## src/rtl/keypad_pkg.sv

```systemverilog
// Shared types, keymap and row-decode helper for the 4x4 keypad scanner.
package keypad_pkg;

    typedef enum logic [1:0] {
        SCAN     = 2'd0,
        DEBOUNCE = 2'd1,
        HELD     = 2'd2
    } state_t;

    typedef struct packed {
        logic       valid;
        logic [1:0] idx;
    } row_hit_t;

    // Indexed [row][col]
    localparam logic [3:0] KEYMAP [4][4] = '{
        '{4'h1, 4'h2, 4'h3, 4'hA},
        '{4'h4, 4'h5, 4'h6, 4'hB},
        '{4'h7, 4'h8, 4'h9, 4'hC},
        '{4'hE, 4'h0, 4'hF, 4'hD}
    };

    // Exactly one row low is a key; all-high or several low rows are rejected.
    function automatic row_hit_t onehot_low_idx(input logic [3:0] rows);
        row_hit_t hit;
        hit.valid = 1'b0;
        hit.idx   = 2'd0;
        case (rows)
            4'b1110: begin hit.valid = 1'b1; hit.idx = 2'd0; end
            4'b1101: begin hit.valid = 1'b1; hit.idx = 2'd1; end
            4'b1011: begin hit.valid = 1'b1; hit.idx = 2'd2; end
            4'b0111: begin hit.valid = 1'b1; hit.idx = 2'd3; end
            default: begin hit.valid = 1'b0; hit.idx = 2'd0; end
        endcase
        return hit;
    endfunction

endpackage

```

## src/rtl/keypad_scanner_sync2.sv

```systemverilog
// Generic two-flop synchronizer; resets to all-ones to match idle pulled-up inputs.
module sync2 #(
    parameter int WIDTH = 4
) (
    input  logic             clk,
    input  logic             reset_n,
    input  logic [WIDTH-1:0] i_d,
    output logic [WIDTH-1:0] o_q
);

    logic [WIDTH-1:0] r_meta;
    logic [WIDTH-1:0] r_sync;

    // Two-stage capture of the asynchronous input
    always_ff @(posedge clk or negedge reset_n) begin
        if (!reset_n) begin
            r_meta <= '1;
            r_sync <= '1;
        end else begin
            r_meta <= i_d;
            r_sync <= r_meta;
        end
    end

    assign o_q = r_sync;

endmodule

```

## src/rtl/keypad_scanner.sv

```systemverilog
// 4x4 matrix keypad scanner: column rotation, press/release debounce, hex encode.
//
//  state    | meaning
//  SCAN     | rotating columns, looking for a single low row at each dwell sample
//  DEBOUNCE | column frozen, counting consecutive samples matching the latched row
//  HELD     | key accepted, column frozen, counting consecutive all-high samples
module keypad_scanner
    import keypad_pkg::*;
#(
    parameter int SCAN_DIV       = 40000,
    parameter int DEBOUNCE_SCANS = 4
) (
    input  logic       clk,
    input  logic       reset_n,
    input  logic [3:0] rows,
    output logic [3:0] cols,
    output logic [3:0] key,
    output logic       key_valid,
    output logic       key_held
);

    localparam int DW = $clog2(SCAN_DIV);
    localparam int CW = $clog2(DEBOUNCE_SCANS + 1);
    localparam logic [DW-1:0] DWELL_LAST = DW'(SCAN_DIV - 1);
    localparam logic [CW-1:0] CNT_TARGET = CW'(DEBOUNCE_SCANS);

    logic [3:0]    w_rows_s;
    logic          w_sample;
    row_hit_t      w_hit;

    logic [DW-1:0] r_dwell;
    state_t        r_state,   w_state_nxt;
    logic [1:0]    r_col_idx, w_col_idx_nxt;
    logic [1:0]    r_row,     w_row_nxt;
    logic [CW-1:0] r_deb,     w_deb_nxt;
    logic [CW-1:0] r_rel,     w_rel_nxt;
    logic [3:0]    r_key,     w_key_nxt;
    logic          r_valid,   w_valid_nxt;
    logic          r_held,    w_held_nxt;
    logic [CW-1:0] w_deb_inc;
    logic [CW-1:0] w_rel_inc;

    sync2 #(.WIDTH(4)) u_sync_rows (
        .clk     (clk),
        .reset_n (reset_n),
        .i_d     (rows),
        .o_q     (w_rows_s)
    );

    assign w_sample  = (r_dwell == DWELL_LAST);
    assign w_hit     = onehot_low_idx(w_rows_s);
    assign w_deb_inc = (r_deb >= CNT_TARGET) ? CNT_TARGET : r_deb + 1'b1;
    assign w_rel_inc = (r_rel >= CNT_TARGET) ? CNT_TARGET : r_rel + 1'b1;

    // Dwell counter: wraps every SCAN_DIV cycles, last count is the sample point
    always_ff @(posedge clk or negedge reset_n) begin
        if (!reset_n) begin
            r_dwell <= '0;
        end else if (w_sample) begin
            r_dwell <= '0;
        end else begin
            r_dwell <= r_dwell + 1'b1;
        end
    end

    // State, column, counters and output registers
    always_ff @(posedge clk or negedge reset_n) begin
        if (!reset_n) begin
            r_state   <= SCAN;
            r_col_idx <= 2'd0;
            r_row     <= 2'd0;
            r_deb     <= '0;
            r_rel     <= '0;
            r_key     <= 4'h0;
            r_valid   <= 1'b0;
            r_held    <= 1'b0;
        end else begin
            r_state   <= w_state_nxt;
            r_col_idx <= w_col_idx_nxt;
            r_row     <= w_row_nxt;
            r_deb     <= w_deb_nxt;
            r_rel     <= w_rel_nxt;
            r_key     <= w_key_nxt;
            r_valid   <= w_valid_nxt;
            r_held    <= w_held_nxt;
        end
    end

    // Next-state and output decode; only acts on dwell sample cycles
    always_comb begin
        w_state_nxt   = r_state;
        w_col_idx_nxt = r_col_idx;
        w_row_nxt     = r_row;
        w_deb_nxt     = r_deb;
        w_rel_nxt     = r_rel;
        w_key_nxt     = r_key;
        w_valid_nxt   = 1'b0;
        w_held_nxt    = r_held;

        if (w_sample) begin
            case (r_state)
                SCAN: begin
                    if (w_hit.valid) begin
                        w_row_nxt = w_hit.idx;
                        // A single required sample accepts on the first sighting
                        if (CNT_TARGET == CW'(1)) begin
                            w_deb_nxt   = CNT_TARGET;
                            w_rel_nxt   = '0;
                            w_key_nxt   = KEYMAP[w_hit.idx][r_col_idx];
                            w_valid_nxt = 1'b1;
                            w_held_nxt  = 1'b1;
                            w_state_nxt = HELD;
                        end else begin
                            w_deb_nxt   = CW'(1);
                            w_state_nxt = DEBOUNCE;
                        end
                    end else begin
                        w_col_idx_nxt = r_col_idx + 2'd1;
                    end
                end
                DEBOUNCE: begin
                    if (w_hit.valid && (w_hit.idx == r_row)) begin
                        w_deb_nxt = w_deb_inc;
                        if (w_deb_inc == CNT_TARGET) begin
                            w_rel_nxt   = '0;
                            w_key_nxt   = KEYMAP[r_row][r_col_idx];
                            w_valid_nxt = 1'b1;
                            w_held_nxt  = 1'b1;
                            w_state_nxt = HELD;
                        end
                    end else begin
                        w_deb_nxt     = '0;
                        w_col_idx_nxt = r_col_idx + 2'd1;
                        w_state_nxt   = SCAN;
                    end
                end
                HELD: begin
                    if (w_rows_s == 4'hF) begin
                        if (w_rel_inc == CNT_TARGET) begin
                            w_rel_nxt     = '0;
                            w_deb_nxt     = '0;
                            w_held_nxt    = 1'b0;
                            w_col_idx_nxt = r_col_idx + 2'd1;
                            w_state_nxt   = SCAN;
                        end else begin
                            w_rel_nxt = w_rel_inc;
                        end
                    end else begin
                        w_rel_nxt = '0;
                    end
                end
                default: begin
                    w_state_nxt = SCAN;
                end
            endcase
        end
    end

    assign cols      = ~(4'b0001 << r_col_idx);
    assign key       = r_key;
    assign key_valid = r_valid;
    assign key_held  = r_held;

endmodule
```

## config.mk

```make
export PLATFORM = asap7
export DESIGN_NAME = keypad_scanner
export DESIGN_NICKNAME = d
export VERILOG_FILES = /design/src/rtl/keypad_pkg.sv /design/src/rtl/keypad_scanner_sync2.sv /design/src/rtl/keypad_scanner.sv
export SDC_FILE = /design/constraint.sdc
export NUM_CORES = 1
export LEC_CHECK = 0
export ABC_CLOCK_PERIOD_IN_PS = 320
export BUFFER_PORTS_ARGS = -buffer_cell BUFx4_ASAP7_75t_R
export CAP_MARGIN = 20
export CORE_UTILIZATION = 30
export CORNER = BC
export DETAILED_ROUTE_END_ITERATION = 8
export GPL_ROUTABILITY_DRIVEN = 1
export GPL_TIMING_DRIVEN = 0
export HOLD_SLACK_MARGIN = 12.0
export PLACE_DENSITY_LB_ADDON = 0.3
export SLEW_MARGIN = 20
export SYNTH_ARGS = -nofsm -noshare
export SYNTH_HDL_FRONTEND = slang
export SYNTH_HIERARCHICAL = 1
export SYNTH_MINIMUM_KEEP_SIZE = 0
export SYNTH_SLANG_ARGS = --single-unit
```

## constraint.sdc

```tcl
# times in ps, capacitances in fF
create_clock -name clk -period 320 [get_ports clk]
set_input_delay 16 -clock clk [delete_from_list [all_inputs] [get_ports clk]]
set_output_delay 16 -clock clk [all_outputs]
set_load 0.5 [all_outputs]
```

# Yosys cells after proc, flatten, opt, wreduce, memory -nomap -nowiden
# Index checks and enable logic that the tools add are counted.
# totals
in_bits	6
register_bits	42
word_cells	93
# op_classes
n_lt_le_gt_ge	4
bitwise	3
n_eq_ne	19
n_addsub	4
mux	40
n_reduce_logical	11
n_shift	1
# ops
op	count
16-bit two-way mux	3
16-bit binary-select mux with 2-bit select	1
3-bit two-way mux	10
2-bit two-way mux	9
16-bit by 1-bit adder with 16-bit output, second input constant	1
16-bit equality test, second input constant	1
4-bit equality test, second input constant	4
2-bit inequality test, second input constant	7
3-bit >= comparator, second input constant	4
2-bit one-hot mux with 3 select lines	2
3-bit one-hot mux with 4 select lines	1
6-bit AND reduction	2
5-bit AND reduction	2
3-bit one-hot mux with 3 select lines	1
4-bit binary-select mux with 2-bit select	1
1-bit two-way mux	8
4-bit two-way mux	2
4-bit AND reduction	2
3-bit by 1-bit adder with 3-bit output, second input constant	2
3-bit equality test, second input constant	2
2-bit inverter with 3-bit output	2
3-bit one-hot mux with 2 select lines	1
4-bit by 3-bit equality test with 1-bit output, second input constant	1
4-bit inverter	1
12 further kinds	12

# Depth between registers and ports, before layout
# Gate-level depths: netlist of run 1.
# depth
word_depth	7
mapped_depth	9
depth_no_buf	7

# Hierarchy
# The synthesis of run 1 kept the hierarchy.
# by_module_without_submodules
mod	cells_each	area_each_um2	seq_area_each_um2	n_inst
keypad_scanner	204	28.941	12.510	1
sync2	17	3.660	3.033	1

# Worst setup path before layout of run 1
# No wires, ideal clock.
# synth_path
path_kind	register to register
from	register r_dwell[0]
to	register r_col_idx[1]
stages_incl_launch_ff	7
arrival_ps	225.0
setup_ps	15.4
synth_period_minus_slack_ps	240.4
required_time_ps	304.6
slack_ps	79.6
path_cell_list	DFFASRHQNx1 -> OR5x1 -> OR5x1 -> OR3x1 -> OR2x2 -> OR4x1 -> XNOR2x1
# synth_between
elab_chain_cells	2
# synth_lines
item	line	rtl
start: declaration	keypad_scanner.sv:31	logic [DW-1:0] r_dwell;
start signal: assignment	keypad_scanner.sv:62	r_dwell <= r_dwell + 1'b1;
16-bit equality test	keypad_scanner.sv:50	assign w_sample = (r_dwell == DWELL_LAST);
6-bit AND reduction (no source line)	--	
end signal: assignment	keypad_scanner.sv:79	r_col_idx <= w_col_idx_nxt;
end: declaration	keypad_scanner.sv:33	logic [1:0] r_col_idx, w_col_idx_nxt;
# Every way passes these cells.
# A chain may end at the register's enable or synchronous reset.

# Worst setup path in the final report of run 1
# Same ends and word-level chain as after synthesis.

==> results of run 1 <==
## critical path, cell delays in order (launching register included)
cell and delay (ps):
DFFASRHQNx1 60, OR5x1 47, OR5x1 44, OR3x1 30, OR2x2 21, OR4x1 30
XNOR2x1 10
## path summary, 6_finish.rpt
check / from / end / slack [ps] / depth (start not counted)
worst min-delay path: reset_n / u_sync_rows/r_meta[3] / 21 / 5
worst min register to register: u_sync_rows/r_meta[0] / u_sync_rows/o_q[0] / 35 / 1
min in group clk: rows[0] / u_sync_rows/r_meta[0] / 26 / 5
max in group asynchronous: reset_n / key_held / 233 / 6
worst max register to register: r_dwell[0] / r_col_idx[1] / 64 / 6
worst max-delay path: r_dwell[0] / r_col_idx[1] / 64 / 6
## kinds of logic (layout without fill, tap and decap cells)
kind of cell | after synthesis | in the layout | synth area share, %
compound gates | 39 | 39 | 14.4
xor+xnor | 15 | 15 | 7.47
buf+inv | 41 | 86 | 6.93
flops | 41 | 41 | 47.7
other cells | 2 | 41 | 0.268
simple gates | 83 | 83 | 23.2
## flip-flops by register name, indices dropped and copies added, names as in the netlist
signal              cells
r_state                 2
r_rel                   2
r_dwell                16
r_row                   2
key                     4
key_held                1
r_deb                   3
key_valid               1
u_sync_rows/o_q         4
r_col_idx               2
u_sync_rows/r_meta      4
## power groups by stage
stage	Sequential [uW]	Combinational, uW	Clock (uW)
CTS	121	26.8	134
global route	121	29.8	139
global placement	125	21.7	0
detailed placement	125	21.8	0
finish	121	27.8	132
floorplan	125	14.8	0
## metal layers
metal,up-vias,global-route usage (%)
M1,856,-
M2,1183,9.65
M3,64,8.81
M4,10,1.71
M5,0,1.09
M6,0,0
M7,-,0
## layout by cell type (no fill, tap or decap), types with 3 or more instances in the layout
master / count
OR5x1: 6
DFFASRHQNx1: 41
INVx1: 25
BUFx2: 35
OR3x1: 11
XOR2x2: 10
TIEHIx1: 41
NAND2x1: 17
OR2x2: 7
XNOR2x2: 3
AND3x1: 12
AND2x2: 9
AO21x1: 10
OAI21x1: 7
OA21x2: 5
INVx3: 8
OR4x1: 8
NOR2x1: 12
BUFx4: 15
OA211x2: 6
## area by class of cell
class	count	share of cell area, %
Clock buffer	8	2.33
Tap cell	76	5.46
Buffer	8	1.44
Sequential cell	41	38.3
Multi-Input combinational cell	137	36.2
Tie cell	41	4.42
Inverter	33	4.13
Timing Repair Buffer	37	7.72
## through the flow
| step | hold slack [ps] | instances | cell area (um2) | utilization, % |
|---|---|---|---|---|
| 6_report | 20.9 | 381 | 40.6 | 38.2 |
| 5_1_grt | 20.2 | 381 | 40.6 | 38.2 |
| 4_1_cts | 12.1 | 377 | 40.3 | 37.9 |
| 3_5_place_dp | 22.3 | 351 | 38.1 | 35.8 |
| 3_3_place_gp | 22.2 | 351 | 38.1 | 35.8 |
| 2_1_floorplan | -9.79 | 260 | 34.3 | - |
==> flow_summary.yaml, run 1 <==
status:
  outcome: "complete, no violations"
yosys:
  ys.flop_type: "DFFASRHQNx1"
  syn_inst: 221
  avgSynthCellArea_um2: 0.148
  synth_top_cell_by_area: "DFFASRHQNx1"
  synth.top_cells.by_count: "DFFASRHQNx1 (41), INVx1 (25), NAND2x1 (17)"
  synth_async_sr_flop_share_pct: 100
  yosysTopAreaCellShare_pct: 47.7
  synthMostInstantiatedCell: "DFFASRHQNx1"
  yosysSeqAreaShare_pct: 47.7
  netlist_area_um2: 32.6
  synth_cell_type_count: 29
  yosys_warnings: 33
  synth_area_leaders: "DFFASRHQNx1 (48%), XOR2x2 (4.9%), NAND2x1 (4.6%)"
  ys_ff_latch: 41
power_and_ir_drop:
  pwr-share-clk_pct: 47.0
  vdd_ir_drop_max_uv: 1830
  p_switching_uw: 78.5
  pwr-share-seq_pct: 43.1
  comb_power_share_pct: 9.9
  internal_power_uw: 201
  leakage_uw: 0.0202
  power.total_uw: 280
  powerDensity_mw_per_mm2: 6900
  sw_frac_of_total_pct: 28.0
cells_and_area:
  nNetsFinal: 310
  drive_above_1_share_pct: 33.8
  antenna_cells: 0
  regArea_um2: 15.5
  syn2layout_area_growth_pct: 24.6
  nFillCells: 527
  multi_input_area_um2: 14.7
routing:
  drt-m2-wl_um: 217
  dr.pass1.iters: 3
  drtIter0Drc: 15
  top_layer_used: "M5"
  wl_per_cell_um: 1.37
  num_vias: 2113
  routed_wl_um: 521
  wl_m3_um: 257
  drt-vias-per-instance: 5.55
  antenna_left: 0
  drc: 0
  wl_m4_um: 37
sta:
  fin_crit_sh_pct: 79.9
  max_slew_margin_pct: 66.4
  period_needed_ps: 256
  fin_ws_ps: 64.4
  fmax_mhz: 3910
  tightest_slew_ps: 107
  setup_violations: 0
  hold_violations: 0
  fin_tns_setup_ps: 0
  fin_skew_ps: 4.66
  rsz0062_at_grt: "no"
  drv_slew: 0
clock_tree:
  clock_sink_count: 41
  cts_tree: "done"
  cts_resized: 0
  hold_buffers: 18
  insertion_delay_ps: 40
  cts_buffer_depth: 2
  clk_pin_slew_worst_paths_ps: 26
  h-tree-depth: 2
  cts_setup_buffers: 0
  cts_buffers: 5
  clock-root-buffer: "BUFx2"
global_route:
  first_global_vias: 1946
  track_usage_pct: 4.35
  globalRouteOverflowTotal: 0
  grt_pass1_wl_um: 862
  grt_max_degree: 34
worst_setup_path:
  end_kind: "flip-flop"
  path_max_fanout: 6
  cp_data_arrival_time_ps: 283
  startpoint_type: "flip-flop"
  crit_required_ps: 347
  path_class: "flip-flop to flip-flop"
placed_design:
  place_congestion: 0.511
  pre_cts_ws_ps: 67.5
  hpwl_um: 363
  io_buffer_count: 15
hold_path:
  hold_class: "primary input to asynchronous set/reset pin"
floorplanning:
  coreArea_um2: 106
  die_w_um: 12.4
  die_h_um: 12.4
  core.rowCount: 38
  io_pins: 16
  die-area_um2: 154
  initial_utilization_pct: 30.6
run:
  maxCapViolations: 0
Power figures use the tool's default switching activity.
==> inputs of run 2 (changes only) <==
--- a/config.mk
+++ b/config.mk
@@ -5,7 +5,7 @@
 export SDC_FILE = /design/constraint.sdc
 export NUM_CORES = 1
 export LEC_CHECK = 0
-export ABC_CLOCK_PERIOD_IN_PS = 320
+export ABC_CLOCK_PERIOD_IN_PS = 240
 export BUFFER_PORTS_ARGS = -buffer_cell BUFx4_ASAP7_75t_R
 export CAP_MARGIN = 20
 export CORE_UTILIZATION = 30
==> constraint.sdc (replaced) <==
# times in ps, capacitances in fF
create_clock -name clk -period 240 [get_ports clk]
set_input_delay 12 -clock clk [delete_from_list [all_inputs] [get_ports clk]]
set_output_delay 12 -clock clk [all_outputs]
set_load 0.5 [all_outputs]
==> flow_summary.yaml, run 2 (same netlist as run 1, synthesis figures left out) <==
status:
  outcome: "complete, no violations"
worst_setup_path:
  startpoint_type: "flip-flop"
  critPathMaxStageDelay_ps: 61
  path_common_cell: "OR4x1"
  path_max_fanout: 6
  cpLargestDelayFamily: "simple AND/OR/NAND/NOR gates"
  ff2ff_setup_slack_ps: 6
  regToRegEndpoint: "r_deb[2]"
  crit_required_ps: 267
  path_buf_inv: 0
  cp_data_arrival_time_ps: 261
  critPathSlowestCell: "DFFASRHQNx1"
  reg2regPathDepth: 6
  cp_cell_sequence: "OR4x1, OR5x1, OR4x1, NOR2x1, AND3x1, OR2x2"
  path_class: "flip-flop to flip-flop"
  end_kind: "flip-flop"
  rr_startpoint: "r_dwell[5]"
cells_and_area:
  largest_reg_flops: 16
  layout_common_cells: "DFFASRHQNx1 (41), TIEHIx1 (41), BUFx2 (31)"
  drive_above_1_share_pct: 34.2
  nNetsFinal: 312
  postLayoutCoreUtil_pct: 38.4
  regMostFlops: "r_dwell"
  postLayoutCellArea_um2: 40.8
  antenna_cells: 0
  syn2layout_area_growth_pct: 25.3
routing:
  drc: 0
  num_vias: 2142
  antenna_left: 0
  dr.pass1.iters: 3
  wl_per_cell_um: 1.36
  drt-vias-per-instance: 5.59
  routed_wl_um: 522
  drtIter0Drc: 43
clock_tree:
  clock-root-buffer: "BUFx2"
  clock_sink_count: 41
  h-tree-depth: 2
  cts_tree: "done"
  clk_pin_slew_worst_paths_ps: 27
  cts_buffer_depth: 2
  cts_buffers: 5
  insertion_delay_ps: 40
hold_path:
  min_from: "rows[3]"
  hold_class: "primary input to flip-flop"
  hold_end: "u_sync_rows/r_meta[3]"
  worstHoldPathCells: 5
sta:
  setup_violations: 0
  fin_ws_ps: 6.20
  fin_skew_ps: 3.17
  period_needed_ps: 234
  hold_slack_ps: 21.1
  fin_crit_sh_pct: 97.4
  tightest_slew_ps: 144
  rsz0062_at_grt: "no"
  max_slew_margin_pct: 55.1
  drv_slew: 0
  hold_violations: 0
  fmax_mhz: 4280
global_route:
  grt_pass1_wl_um: 907
  grt_max_degree: 42
  track_usage_pct: 4.56
  globalRouteOverflowTotal: 0
  first_global_vias: 2047
power_and_ir_drop:
  vdd_ir_drop_max_uv: 2600
  power.total_uw: 373
  powerDensity_mw_per_mm2: 9140
  leakage_uw: 0.0208
floorplanning:
  die_w_um: 12.4
  core.rowCount: 38
  die-area_um2: 154
  io_pins: 16
  initial_utilization_pct: 30.6
  coreArea_um2: 106
  die_h_um: 12.4
placed_design:
  place_congestion: 0.507
  hpwl_um: 368
  placed_area_um2: 38.1
  pre_cts_ws_ps: -11.6
  io_buffer_count: 15
run:
  maxCapViolations: 0
==> run 2: cell types whose count changed in the layout (fill, tap and decap cells not counted) <==
cell | before | now
BUFx3 | 0 | 6
BUFx2 | 35 | 31
==> run 2: layout make-up <==
type	count	area, um2
Multi-Input combinational cell	137	14.7
Inverter	33	1.68
Sequential cell	41	15.5
Tap cell	76	2.22
Clock buffer	8	0.948
Timing Repair Buffer	39	3.37
Fill cell	557	65.5
Buffer	8	0.583
Tie cell	41	1.79
==> run 2: worst min-delay path: cells and delay by family <==
family	cells	cell delay, ps
buffers and inverters	5	63
==> run 2: timing repair <==
item	CTS	global route
endpoints found under the setup margin	4	0
gates resized for setup	0	0
setup buffers	6	0
hold buffers	18	0
hold endpoints to repair	45	0
==> run 2: where the power goes <==
part           internal [uW]  switching [uW]  total (uW)
sequential               159            1.99         161
clock                   93.7            83.3         177
combinational           14.9            20.6        35.5
total                    268             106         373
==> run 2: per-layer routing <==
layer	global-route usage, %	vias up	wire length (um)
M3	9.27	57	261
M6	0	0	0
M1	-	860	-
M2	9.97	1215	220
M7	0	-	0
M5	1.44	0	11
M4	1.58	10	29
==> run 2: worst max path at each step <==
stage / start / end / slack, ps / cells after the start
6_report: r_dwell[5] / r_deb[2] / 6 / 6
5_1_grt: u_sync_rows/o_q[2] / key[2] / 0.06 / 9
4_1_cts: r_dwell[5] / r_deb[2] / 7 / 6
3_5_place_dp: r_dwell[0] / r_col_idx[1] / -12 / 6
3_3_place_gp: r_dwell[0] / r_col_idx[1] / -10 / 6
2_1_floorplan: r_dwell[0] / r_col_idx[1] / 0.8 / 6
==> run 2: metrics by stage <==
| step | setup TNS (ps) | cells |
|---|---|---|
| after CTS | 0 | 383 |
| after detailed placement | -22.2 | 351 |
| final | 0 | 383 |
| after floorplan | 0 | 260 |
| after global routing | 0 | 383 |
| after global placement | -18.2 | 351 |
==> inputs of run 3 (changes only) <==
--- a/config.mk
+++ b/config.mk
@@ -8,13 +8,13 @@
 export ABC_CLOCK_PERIOD_IN_PS = 240
 export BUFFER_PORTS_ARGS = -buffer_cell BUFx4_ASAP7_75t_R
 export CAP_MARGIN = 20
-export CORE_UTILIZATION = 30
+export CORE_UTILIZATION = 50
 export CORNER = BC
 export DETAILED_ROUTE_END_ITERATION = 8
 export GPL_ROUTABILITY_DRIVEN = 1
 export GPL_TIMING_DRIVEN = 0
 export HOLD_SLACK_MARGIN = 12.0
-export PLACE_DENSITY_LB_ADDON = 0.3
+export PLACE_DENSITY = 0.7
 export SLEW_MARGIN = 20
 export SYNTH_ARGS = -nofsm -noshare
 export SYNTH_HDL_FRONTEND = slang
==> flow_summary.yaml, run 3 (same netlist as run 1, synthesis figures left out) <==
run:
  maxCapViolations: 0
sta:
  fin_ws_ps: 8.24
  max_slew_margin_pct: 54.8
  hold_violations: 0
  fin_skew_ps: 3.79
  drv_slew: 0
  fin_crit_sh_pct: 96.6
  rsz0062_at_grt: "no"
  period_needed_ps: 232
  setup_violations: 0
  tightest_slew_ps: 145
  fmax_mhz: 4310
clock_tree:
  cts_buffer_depth: 2
  cts_buffers: 5
  clk_pin_slew_worst_paths_ps: 28
  clock_sink_count: 41
  clock-root-buffer: "BUFx2"
  cts_tree: "done"
  insertion_delay_ps: 40
  h-tree-depth: 2
  cts_resized: 0
global_route:
  first_global_vias: 2039
  grt_max_degree: 42
  grt_pass1_wl_um: 860
  globalRouteOverflowTotal: 0
  track_usage_pct: 6.54
routing:
  wl_per_cell_um: 1.35
  antenna_left: 0
  num_vias: 2148
  drt-vias-per-instance: 5.92
  routed_wl_um: 491
  dr.pass1.iters: 3
  drtIter0Drc: 29
  drc: 0
worst_setup_path:
  end_kind: "flip-flop"
  path_class: "flip-flop to flip-flop"
  reg2regPathDepth: 9
  path_max_fanout: 7
  crit_start: "u_sync_rows/o_q[2]"
  path_common_cell: "BUFx2"
  regToRegEndpoint: "key[2]"
  rr_startpoint: "u_sync_rows/o_q[2]"
  cp_cell_sequence: "INVx3, BUFx2, NAND2x1, OR5x1, AND2x2, AOI21x1, AND3x1, BUFx2, OA21x2"
  startpoint_type: "flip-flop"
  crit_required_ps: 268
  critPathSlowestCell: "DFFASRHQNx1"
  crit_path_end: "key[2]"
  ff2ff_setup_slack_ps: 8
  critPathMaxStageDelay_ps: 49
  cp_data_arrival_time_ps: 260
placed_design:
  placed_area_um2: 37.5
  io_buffer_count: 15
  pre_cts_ws_ps: -11.7
  place_congestion: 0.527
  hpwl_um: 346
floorplanning:
  coreArea_um2: 63.0
  die-area_um2: 101
  die_w_um: 10.1
  die_h_um: 10.1
  core.rowCount: 29
  io_pins: 16
  initial_utilization_pct: 51.7
cells_and_area:
  syn2layout_area_growth_pct: 23.1
  antenna_cells: 0
  nNetsFinal: 310
  drive_above_1_share_pct: 33.8
  regMostFlops: "r_dwell"
  nFillCells: 336
  postLayoutCellArea_um2: 40.1
  largest_reg_flops: 16
  layout_common_cells: "DFFASRHQNx1 (41), TIEHIx1 (41), BUFx2 (31)"
hold_path:
  hold_class: "primary input to flip-flop"
status:
  outcome: "complete, no violations"
power_and_ir_drop:
  power.total_uw: 374
  powerDensity_mw_per_mm2: 9320
  vdd_ir_drop_max_uv: 3040
  leakage_uw: 0.0206
==> run 3: layer usage <==
| metal | track usage [%] | up-vias | routed length, um |
|---|---|---|---|
| M7 | 0 | - | 0 |
| M6 | 0 | 0 | 0 |
| M5 | 2.03 | 0 | 12 |
| M4 | 2.19 | 11 | 33 |
| M3 | 13.3 | 64 | 247 |
| M2 | 14.4 | 1216 | 197 |
| M1 | - | 857 | - |
==> run 3: worst max-delay path, delay by kind of cell (launching register included) <==
kind                   cells  cell delay (ps)
and+or+nand+nor            4               90
buffers and inverters      3               43
AOI/OAI and AO/OA          2               37
DFF                        1               49
==> run 3: repair_timing <==
action | in CTS | in global routing
endpoints found under the setup margin | 4 | 0
setup buffers | 4 | 0
hold endpoints to repair | 45 | 0
hold buffers | 18 | 0
==> run 3: cell type report <==
cell class,instances,area [um2],area share (%)
plain buffers,8,0.583,1.45
clock buffers,8,0.948,2.36
inverters,33,1.68,4.18
multi-input cells,137,14.7,36.7
flip-flops and latches,41,15.5,38.7
well taps,58,1.69,4.21
tie cells,41,1.79,4.47
repair buffers,37,3.19,7.95
==> run 3: how the worst min path moves through the flow <==
| stage | from | to | cells past startpoint |
|---|---|---|---|
| after CTS | rows[3] | u_sync_rows/r_meta[3] | 5 |
| after global routing | rows[3] | u_sync_rows/r_meta[3] | 5 |
| after detailed placement | rows[2] | u_sync_rows/r_meta[2] | 1 |
| after floorplan | reset_n | u_sync_rows/o_q[0] | 0 |
| after global placement | rows[2] | u_sync_rows/r_meta[2] | 1 |
| final | rows[3] | u_sync_rows/r_meta[3] | 5 |
==> run 3: per-stage QoR <==
stage,utilization (%),hold WS [ps],setup TNS [ps],instances
floorplan,-,-13.8,0,260
global placement,59.6,18.2,-21.0,333
detailed placement,59.6,18.3,-21.9,333
CTS,63.7,19.9,0,363
global route,63.7,19.1,0,363
finish,63.7,21.3,0,363
==> run 3: where the power goes <==
group          switching, uW  leakage [uW]  internal (uW)  total, uW
clock network           83.7      0.000750           93.8        178
logic                   20.5        0.0155           14.9       35.4
registers               2.01       0.00434            159        161
